### config.mk
export PLATFORM = asap7
export DESIGN_NAME = multicycle_control
export DESIGN_NICKNAME = d
export VERILOG_FILES = /design/src/rtl/multicycle_control.sv
export SDC_FILE = /design/constraint.sdc
export NUM_CORES = 1
export LEC_CHECK = 0
export ABC_AREA = 1
export BUFFER_PORTS_ARGS = -buffer_cell BUFx2_ASAP7_75t_R
export CAP_MARGIN = 15
export CORE_UTILIZATION = 26
export CORNER = TC
export CTS_CLUSTER_SIZE = 30
export DETAILED_ROUTE_END_ITERATION = 8
export PLACE_DENSITY = 0.44
export SLEW_MARGIN = 20
export SYNTH_ARGS = -nofsm -noshare
export SYNTH_HDL_FRONTEND = slang
export SYNTH_SLANG_ARGS = --single-unit
### constraint.sdc
# times in ps, capacitances in fF
create_clock -name clk -period 260 [get_ports clk]
set_input_delay 13 -clock clk [delete_from_list [all_inputs] [get_ports clk]]
set_output_delay 13 -clock clk [all_outputs]
set_load 0.5 [all_outputs]
### src/rtl/multicycle_control.sv
// Multi-cycle sequencer: steps each instruction FETCH->DECODE->EXEC/MEM->WB and drives datapath controls.
// Latency: R/addiu/subiu/sw 4 cycles, lw 5, beq/j 3 at zero wait; each memory wait cycle adds one.
// Backpressure: MemRead/MemWrite/IorD hold steady until mem_ready; no timeout. TRAP is sticky until rst.
//
// Ports: clk/rst (sync, active-high); OpCode from the IR; mem_ready completes the pending memory access.
// Outputs are Moore-decoded from State, except IRWrite/PCWrite in FETCH which follow mem_ready.
// InstrCount counts retired instructions (wraps); Illegal is the sticky bad-opcode trap.
module multicycle_control #(
    parameter int CNT_W = 32
) (
    input  logic             clk,
    input  logic             rst,
    input  logic [5:0]       OpCode,
    input  logic             mem_ready,
    output logic             PCWrite,
    output logic             PCWriteCond,
    output logic             IorD,
    output logic             MemRead,
    output logic             MemWrite,
    output logic             IRWrite,
    output logic             RegDst,
    output logic             MemtoReg,
    output logic             RegWrite,
    output logic             ALUSrcA,
    output logic [1:0]       ALUSrcB,
    output logic [1:0]       ALUOp,
    output logic [1:0]       PCSource,
    output logic [3:0]       State,
    output logic             Illegal,
    output logic [CNT_W-1:0] InstrCount
);

    localparam logic [3:0] S_FETCH    = 4'd0;
    localparam logic [3:0] S_DECODE   = 4'd1;
    localparam logic [3:0] S_MEM_ADDR = 4'd2;
    localparam logic [3:0] S_MEM_RD   = 4'd3;
    localparam logic [3:0] S_MEM_WB   = 4'd4;
    localparam logic [3:0] S_MEM_WR   = 4'd5;
    localparam logic [3:0] S_EXEC_R   = 4'd6;
    localparam logic [3:0] S_EXEC_I   = 4'd7;
    localparam logic [3:0] S_R_WB     = 4'd8;
    localparam logic [3:0] S_BRANCH   = 4'd9;
    localparam logic [3:0] S_JUMP     = 4'd10;
    localparam logic [3:0] S_I_WB     = 4'd11;
    localparam logic [3:0] S_TRAP     = 4'd15;

    localparam logic [5:0] OP_R     = 6'd4;
    localparam logic [5:0] OP_ADDIU = 6'd12;
    localparam logic [5:0] OP_SUBIU = 6'd13;
    localparam logic [5:0] OP_SW    = 6'd16;
    localparam logic [5:0] OP_LW    = 6'd17;
    localparam logic [5:0] OP_BEQ   = 6'd19;
    localparam logic [5:0] OP_J     = 6'd28;

    logic [3:0]       state_q, state_d;
    logic [5:0]       op_q, op_d;
    logic [CNT_W-1:0] cnt_q, cnt_d;
    logic             illegal_q, illegal_d;
    logic             retire;

    always_comb begin
        state_d   = state_q;
        op_d      = op_q;
        retire    = 1'b0;
        unique case (state_q)
            S_FETCH: if (mem_ready) state_d = S_DECODE;
            S_DECODE: begin
                // Dispatch straight off the live opcode; op_q only becomes valid next cycle.
                op_d = OpCode;
                case (OpCode)
                    OP_R:               state_d = S_EXEC_R;
                    OP_ADDIU, OP_SUBIU: state_d = S_EXEC_I;
                    OP_SW, OP_LW:       state_d = S_MEM_ADDR;
                    OP_BEQ:             state_d = S_BRANCH;
                    OP_J:               state_d = S_JUMP;
                    default:            state_d = S_TRAP;
                endcase
            end
            S_MEM_ADDR: state_d = (op_q == OP_LW) ? S_MEM_RD : S_MEM_WR;
            S_MEM_RD:   if (mem_ready) state_d = S_MEM_WB;
            S_MEM_WR: begin
                if (mem_ready) begin
                    state_d = S_FETCH;
                    retire  = 1'b1;
                end
            end
            S_EXEC_R: state_d = S_R_WB;
            S_EXEC_I: state_d = S_I_WB;
            S_MEM_WB, S_R_WB, S_I_WB, S_BRANCH, S_JUMP: begin
                state_d = S_FETCH;
                retire  = 1'b1;
            end
            S_TRAP:  state_d = S_TRAP;
            default: state_d = S_TRAP;   // unused codes 12..14
        endcase
        cnt_d     = retire ? cnt_q + {{(CNT_W-1){1'b0}}, 1'b1} : cnt_q;
        // Set together with the entry into TRAP so the flag and state code agree.
        illegal_d = illegal_q | (state_d == S_TRAP);
    end

    always_ff @(posedge clk) begin
        if (rst) begin
            state_q   <= S_FETCH;
            op_q      <= '0;
            cnt_q     <= '0;
            illegal_q <= 1'b0;
        end else begin
            state_q   <= state_d;
            op_q      <= op_d;
            cnt_q     <= cnt_d;
            illegal_q <= illegal_d;
        end
    end

    always_comb begin
        PCWrite     = 1'b0;
        PCWriteCond = 1'b0;
        IorD        = 1'b0;
        MemRead     = 1'b0;
        MemWrite    = 1'b0;
        IRWrite     = 1'b0;
        RegDst      = 1'b0;
        MemtoReg    = 1'b0;
        RegWrite    = 1'b0;
        ALUSrcA     = 1'b0;
        ALUSrcB     = 2'b00;
        ALUOp       = 2'b00;
        PCSource    = 2'b00;
        case (state_q)
            S_FETCH: begin
                MemRead = 1'b1;
                ALUSrcB = 2'b01;
                ALUOp   = 2'b01;
                IRWrite = mem_ready;
                PCWrite = mem_ready;
            end
            S_DECODE: begin
                ALUSrcB = 2'b11;
                ALUOp   = 2'b01;
            end
            S_MEM_ADDR: begin
                ALUSrcA = 1'b1;
                ALUSrcB = 2'b10;
                ALUOp   = 2'b01;
            end
            S_MEM_RD: begin
                MemRead = 1'b1;
                IorD    = 1'b1;
            end
            S_MEM_WB: begin
                RegWrite = 1'b1;
                MemtoReg = 1'b1;
            end
            S_MEM_WR: begin
                MemWrite = 1'b1;
                IorD     = 1'b1;
            end
            S_EXEC_R: begin
                ALUSrcA = 1'b1;
                ALUOp   = 2'b10;
            end
            S_EXEC_I: begin
                ALUSrcA = 1'b1;
                ALUSrcB = 2'b10;
                ALUOp   = (op_q == OP_SUBIU) ? 2'b00 : 2'b01;
            end
            S_R_WB: begin
                RegWrite = 1'b1;
                RegDst   = 1'b1;
            end
            S_BRANCH: begin
                ALUSrcA     = 1'b1;
                PCWriteCond = 1'b1;
                PCSource    = 2'b01;
            end
            S_JUMP: begin
                PCWrite  = 1'b1;
                PCSource = 2'b10;
            end
            S_I_WB: RegWrite = 1'b1;
            default: ;
        endcase
    end

    assign State      = state_q;
    assign Illegal    = illegal_q;
    assign InstrCount = cnt_q;

endmodule

==> metrics.md, run 1 <==
| Metric | Value |
|---|---|
| Core Region | between 150 and 200 sq um |
| TritonCTS buffer count | 5 |
| Slowest CP cell | DFFHQNx2 |
| ANT cells | 0 |
| Register bit total from synthesis | between 40 and 50 |
| CTS root buffer | BUFx4 |
| Critical path launch point type | flop |
| Critical path arrival | about 260 ps |
| Grt ovf | 0 |
| DR iter-0 viols | 22 |
| First-pass GRT wire length | 1.54 mm |
| # nets final | slightly above 500 |
| Vias | approximately 3400 |
| Post-Syn Area | around 42 sq um |
| # IOs | 62 |
| WL M3 | approximately 460 um |
| Core Rows | 46 |
| WL final | a little under 1 mm |
| Antenna-violating nets left | 0 |
| CP Max Fanout | 5 |
| Placed insts | approximately 540 |
| LEAKAGE | 61.1 nW |
| Slew Limit Fails | 0 |
| Worst-Margin Slew | approximately 90 ps |
| Final std cells w/o fill | 590 |
| Ys async rst share | 0 |
| Critical Path Source | State[2]$_SDFF_PP0_ |
| Die Area | around 210 sq um |
| M2 WL | between 400 and 500 um |
| Crit-path cells | BUFx6f > NAND2x2 > NOR2x1 > AND3x1 > AO21x1 > BUFx3 |
| Largest net degree at the start of global routing | 24 |
| Fin crit share | 1.06 |
| Setup TNS | -153 ps |
| Worst Reg-to-Reg Cells | 9 |
| Final hold violations | 0 |
| Final worst setup slack | -15.0 ps |
| VDD IR max | about 0.0036 V |
| # setup viols final | 20 |
| Fraction of the yosys area taken by sequential cells | 0.302 |
| Layout area overhead | 42.8% |
| Reg2Reg Launch Point | State[3]$_SDFF_PP0_ |
| Power Density | 15900 mW/mm^2 |
| Fmax | around 3600 MHz |
| WP data required | 247 ps |
| Type of the worst min-delay path | input pin to flop |
| Synth Warn # | 1 |
| Mean Syn Cell Area | ~0.12 sq um |
| Worst Hold Launch | rst |
| Min Tclk post-route | 275 ps |
| Synth Instances | 348 |
| Initial Util | 0.266 |
| Clk Latency, worst-skew pair | around 59 ps |
| Failing checks | setup timing |
| Worst Hold Slack | 9.50 ps |
| CP endpoint kind | output port |
| Status | finished with violations |
| CP top delay family | flip-flops |
| Worst Hold Depth | 3 |
| Max_slew headroom | 0.711 |
| Num Clock Sinks | 43 |
| Cell variety after synth | 34 |
| Die Span X | around 15 um |
| CP max stage delay | approximately 76 ps |
| Max cap viols | 0 |
| Worst Path Class, Setup | flop to output port |
| Wire length per cell | between 1.5 and 2 um |
| Post-Place Setup Slack | -18.3 ps |
| Clk_skew | 4.00 ps |
| Top FF cell, synth | DFFHQNx1 |
| Bufs and invs on worst path | 2 |
| Htree depth | 2 |
| Chip height | about 15 um |
| IO buf count | just over 60 |
| TritonCTS clock tree | built |
| Detailed placement HPWL | 759 um |
| DRT Pass-1 Iters | 3 |
| Total GRT Usage | 0.0569 |
| Clock Pin Slew Worst Setup and Hold Paths | roughly 27 ps |
| Syn_nets | ~360 |
| DRC errors left | 0 |
| Number of global-route vias before repair | between 3000 and 4000 |
| GP Congestion | 0.526 |
| RSZ-0062 raised after global routing | true |
| Via/cell ratio | between 5 and 6 |
| Max clock buf depth | 2 |
| Overall Power | around 0.00094 W |
| M4 WL | roughly 53 um |
| Stages on worst setup path | 6 |
| Fraction of layout cells with a size suffix above 1 | 0.486 |
## cell usage in the layout, fill, tap and decap left out, types with 7 or more instances in the layout
master and count:
OA21x2 20, NAND2x2 8, BUFx6f 13, NOR2x2 13, OR3x1 10, AO21x1 9, INVx2 8, BUFx2 63
AND2x2 7, AOI21x1 17, BUFx3 74, AND2x4 7, DFFHQNx1 41, NAND3x1 7, AND3x1 17, NOR3x1 11
NOR2x1 35, NAND2x1 24, INVx1 55, OAI21x1 16
## repair_timing
action                                  in CTS  in global routing
pin swaps                                   21                 15
setup buffers                               17                  8
gates resized for setup                     31                 32
gates cloned                                 0                  0
hold buffers                                13                  1
endpoints found under the hold margin        7                  1
endpoints found under the setup margin      35                 46
## per-layer routing
metal	GRT usage	vias to the layer above	share of wire
M1	-	1406	-
M4	0.0177	47	0.055
M7	0	-	0
M6	0	0	0
M2	0.130	1780	0.43
M5	0.0186	0	0.038
M3	0.111	128	0.47
## synthesized netlist by cell type (3+ instances only)
cell type	instances	share of area
NAND3x1	8	0.031
AOI21x1	17	0.048
AND4x1	5	0.012
AND3x1	18	0.038
NOR2x1	43	0.091
NOR2x2	5	0.018
AO21x1	9	0.019
NAND2x1	29	0.061
INVx2	4	0.0056
OA21x2	20	0.049
INVx1	63	0.066
NOR3x1	12	0.046
OR4x1	3	0.0074
NOR3x2	4	0.028
AND2x2	12	0.025
OAI21x1	16	0.045
DFFHQNx1	43	0.30
OR3x1	10	0.021
NAND2x2	3	0.011
BUFx2	5	0.0088
## sequential cells by signal, indices dropped and copies added, names as in the netlist
register / flops
Illegal: 1
InstrCount: 32
State: 4
op_q: 6
## path summary, 6_finish.rpt
check	endpoint	slack, ps
max	PCWrite	-15
min	InstrCount[20]$_SDFFE_PP0P_	10
max reg2reg	InstrCount[17]$_SDFFE_PP0P_	-13
min reg2reg	op_q[1]$_SDFFE_PP0P_	55
## area by class of cell
type                       instances  area [sq um]
fill                             801          97.0
multi-input combinational        228          26.5
timing repair buffer             149          12.9
sequential                        43          12.6
inverter                          70          3.47
tap                               92          2.68
clock buffer                       8          1.22
## where the power goes
| group | leakage [nW] | total (W) | switching [W] | internal, W |
|---|---|---|---|---|
| combinational | 49.9 | 0.000526 | 0.000250 | 0.000276 |
| sequential | 9.57 | 0.000254 | 0.0000157 | 0.000238 |
| clock | 1.69 | 0.000161 | 0.0000682 | 0.0000929 |
| total | 61.1 | 0.000941 | 0.000334 | 0.000607 |
## kinds of logic after synthesis
family,count (synthesis),share of synthesized area
DFF,43,0.302
and+or+nand+nor,160,0.420
AOI/OAI and AO/OA,68,0.183
buffers and inverters,77,0.0952
## stage by stage
step / util / instance area, sq um
6_report: 0.379 / 59.3
5_1_grt: 0.379 / 59.3
4_1_cts: 0.366 / 57.2
3_5_place_dp: 0.336 / 52.5
3_3_place_gp: 0.336 / 52.5
2_1_floorplan: - / 41.6
## worst register-to-register path, stage by stage (launching register included)
cell      delay (ps)
DFFHQNx2          66
BUFx6f            24
NAND2x2           20
OAI21x1           19
NOR2x2            20
BUFx6f            23
NOR3x2            26
BUFx6f            28
AOI21x1           11
OA21x2            25
(Power assumes the default switching activity.)
==> run 2, diff against run 1 <==
--- a/config.mk
+++ b/config.mk
@@ -5,14 +5,14 @@
 export SDC_FILE = /design/constraint.sdc
 export NUM_CORES = 1
 export LEC_CHECK = 0
-export ABC_AREA = 1
 export BUFFER_PORTS_ARGS = -buffer_cell BUFx2_ASAP7_75t_R
 export CAP_MARGIN = 15
+export CORE_ASPECT_RATIO = 1.75
 export CORE_UTILIZATION = 26
 export CORNER = TC
 export CTS_CLUSTER_SIZE = 30
 export DETAILED_ROUTE_END_ITERATION = 8
-export PLACE_DENSITY = 0.44
+export PLACE_DENSITY_LB_ADDON = 0.2
 export SLEW_MARGIN = 20
 export SYNTH_ARGS = -nofsm -noshare
 export SYNTH_HDL_FRONTEND = slang
==> run 2 against run 1 <==
Against the previous run:
- the run still ends with setup timing unresolved
- hold slack worse by 4.4 ps
- first-iteration DRC count grew 59%
- routed wire length up 4.1%
- synthesized cell count decreased by 6.6%
- cell area is 5.7% lower
- register-to-register slack got worse by 2 ps
- clock skew hardly changed
- global-route usage up 0.45 points
- clock-buffer cell count decreased by 1
- critical path type is now flop to flop
==> metrics.md, run 2 <==
| Metric | Value |
|---|---|
| Type of the worst min-delay path | input pin to flop |
| Clk_skew | 4.00 ps |
| Final worst setup slack | -15.5 ps |
| # setup viols final | 19 |
| Core Region | 146 sq um |
| Cell variety after synth | 34 |
| Slew Limit Fails | 0 |
| Htree depth | 2 |
| Commonest non-fill, non-tap cell in the layout | BUFx3 |
| Status | finished with violations |
| Core Rows | between 50 and 60 |
| Min Tclk post-route | ~280 ps |
| Syn_nets | approximately 330 |
| Fraction of layout cells with a size suffix above 1 | 0.503 |
| Util after Layout | 0.383 |
| TritonCTS buffer count | 5 |
| ANT cells | 0 |
| Most frequent cells after synthesis | 43 x DFFHQNx1, 42 x INVx1, 28 x AND3x1 |
| Chip height | approximately 18 um |
| WL final | between 1 and 1.5 mm |
| M4 WL | roughly 40 um |
| Worst Hold Slack | between 5 and 6 ps |
| Max clock buf depth | 2 |
| First-pass GRT wire length | roughly 1.6 mm |
| VDD IR max | about 0.0033 V |
| Synth Instances | roughly 330 |
| Number of global-route vias before repair | roughly 3400 |
| Overall Power | between 0.0008 and 0.0009 W |
| RSZ-0062 raised after global routing | true |
| Most common cell in the synthesized netlist | DFFHQNx1 |
| Power Density | about 15000 mW/mm^2 |
| Ys async rst share | 0 |
| Reg2Reg Launch Point | InstrCount[5]$_SDFFE_PP0P_ |
| Critical Path Source | InstrCount[5]$_SDFFE_PP0P_ |
| DR iter-0 viols | 35 |
| Layout area overhead | 44.8% |
| DRC errors left | 0 |
| GP Congestion | approximately 0.52 |
| Wire length per cell | 1.70 um |
| Synth area leader | DFFHQNx1 |
| CP Max Fanout | 6 |
| IO buf count | 61 |
| # nets final | 481 |
| Failing checks | setup timing |
| WP data required | between 300 and 400 ps |
| WL M3 | between 600 and 700 um |
| Synth Warn # | 1 |
| Mean Syn Cell Area | 0.119 sq um |
| Clk Latency, worst-skew pair | between 50 and 60 ps |
| Worst Path Class, Setup | flop to flop |
| DP Area | 50.6 sq um |
| Clock Pin Slew Worst Setup and Hold Paths | around 25 ps |
| Setup TNS | -128 ps |
| Worst-Margin Slew | ~110 ps |
| Grt ovf | 0 |
| TritonCTS clock tree | built |
| Vias | 3474 |
| Post-Syn Area | just under 40 sq um |
| Max cap viols | 0 |
| Detailed placement HPWL | 773 um |
| Fill cells | approximately 800 |
| Top FF cell, synth | DFFHQNx1 |
| Area of the multi-input gates | between 20 and 25 sq um |
| Die Span X | approximately 11 um |
| Fmax | approximately 3600 MHz |
| Antenna-violating nets left | 0 |
| Synth top area share | 0.325 |
| Final hold violations | 0 |
| LEAKAGE | between 60 and 70 nW |
| Finished Cell Area | 55.9 sq um |
| Die Area | between 200 and 250 sq um |
| DRT Pass-1 Iters | 2 |
| Worst Hold Launch | OpCode[5] |
| Fin crit share | 1.06 |
| M2 WL | 319 um |
| Critical path launch point type | flop |
| Most frequent cells in the layout | 81 x BUFx3, 59 x BUFx2, 43 x DFFHQNx1 |
| Max reg flops | 32 |
| Largest cells by area after synthesis | DFFHQNx1 32%, AND3x1 6.3%, NOR2x1 5.2% |
| Critical path arrival | about 330 ps |
| CTS root buffer | BUFx4 |
| Num Clock Sinks | 43 |
| Setup slack, reg-to-reg | -15 ps |
| Via/cell ratio | between 5 and 6 |
| Register bit total from synthesis | 43 |
| Max_slew headroom | 0.659 |
| Fraction of the yosys area taken by sequential cells | 0.325 |
| Total GRT Usage | 0.0614 |
| # IOs | slightly above 60 |
| Initial Util | 0.264 |
| Largest net degree at the start of global routing | 21 |
| FF+latch area | 12.5 sq um |
| CP endpoint kind | flop |
==> run 2: final cells by class <==
cell class | instances | area share
multi-input cells | 224 | 0.419
flip-flops and latches | 43 | 0.224
repair buffers | 155 | 0.244
clock inverters | 1 | 0.00130
well taps | 118 | 0.0615
clock buffers | 7 | 0.0149
inverters | 43 | 0.0352
==> run 2: timing repair <==
action                                  in CTS  in global routing
pin swaps                                   11                 14
gates resized for setup                     21                 18
hold buffers                                 6                  0
endpoints found under the hold margin        6                  0
gates cloned                                 1                  0
endpoints found under the setup margin      21                 44
setup buffers                               19                 10
==> run 2: path summary, 6_finish.rpt <==
| path | endpoint | depth (start not counted) |
|---|---|---|
| setup / recovery | InstrCount[26]$_SDFFE_PP0P_ | 5 |
| hold / removal | op_q[5]$_SDFFE_PP0P_ | 3 |
| hold reg to reg | Illegal$_SDFF_PP0_ | 1 |
| setup reg to reg | InstrCount[26]$_SDFFE_PP0P_ | 5 |
==> run 2: cells by family (layout without fill, tap and decap cells) <==
group           Yosys count  count (layout)  share of synthesized area
flops                    43              43                      0.325
xor+xnor                  6               6                     0.0249
simple gates            139             139                      0.336
compound gates           78              79                      0.234
buf+inv                  59             206                     0.0808
==> run 2: routing by layer <==
metal  global-route usage  vias up  part of all wire
M3                  0.157      116              0.60
M7                      0        -                 0
M1                      -     1428                 -
M5                 0.0189        0             0.037
M6                      0        0                 0
M4                 0.0152       47             0.040
M2                  0.101     1883              0.32
==> run 2: critical path, stage by stage (launching register included) <==
cell and delay, ps:
DFFHQNx1 56, OR4x1 47, OR4x1 46, AO21x2 40, OR5x1 51, AO32x1 33
==> run 2: power by group <==
| group | internal (W) | total, W | leakage [nW] | switching [W] |
|---|---|---|---|---|
| combinational | 0.000271 | 0.000467 | 51.3 | 0.000196 |
| clock | 0.0000596 | 0.000128 | 1.12 | 0.0000683 |
| sequential | 0.000240 | 0.000262 | 9.47 | 0.0000219 |
==> run 2: stage by stage <==
| step | cells | setup WS, ps |
|---|---|---|
| floorplan | 325 | -21.3 |
| global placement | 547 | -10.5 |
| detailed placement | 547 | -14.9 |
| CTS | 581 | -12.6 |
| global route | 591 | -22.9 |
| finish | 591 | -15.5 |
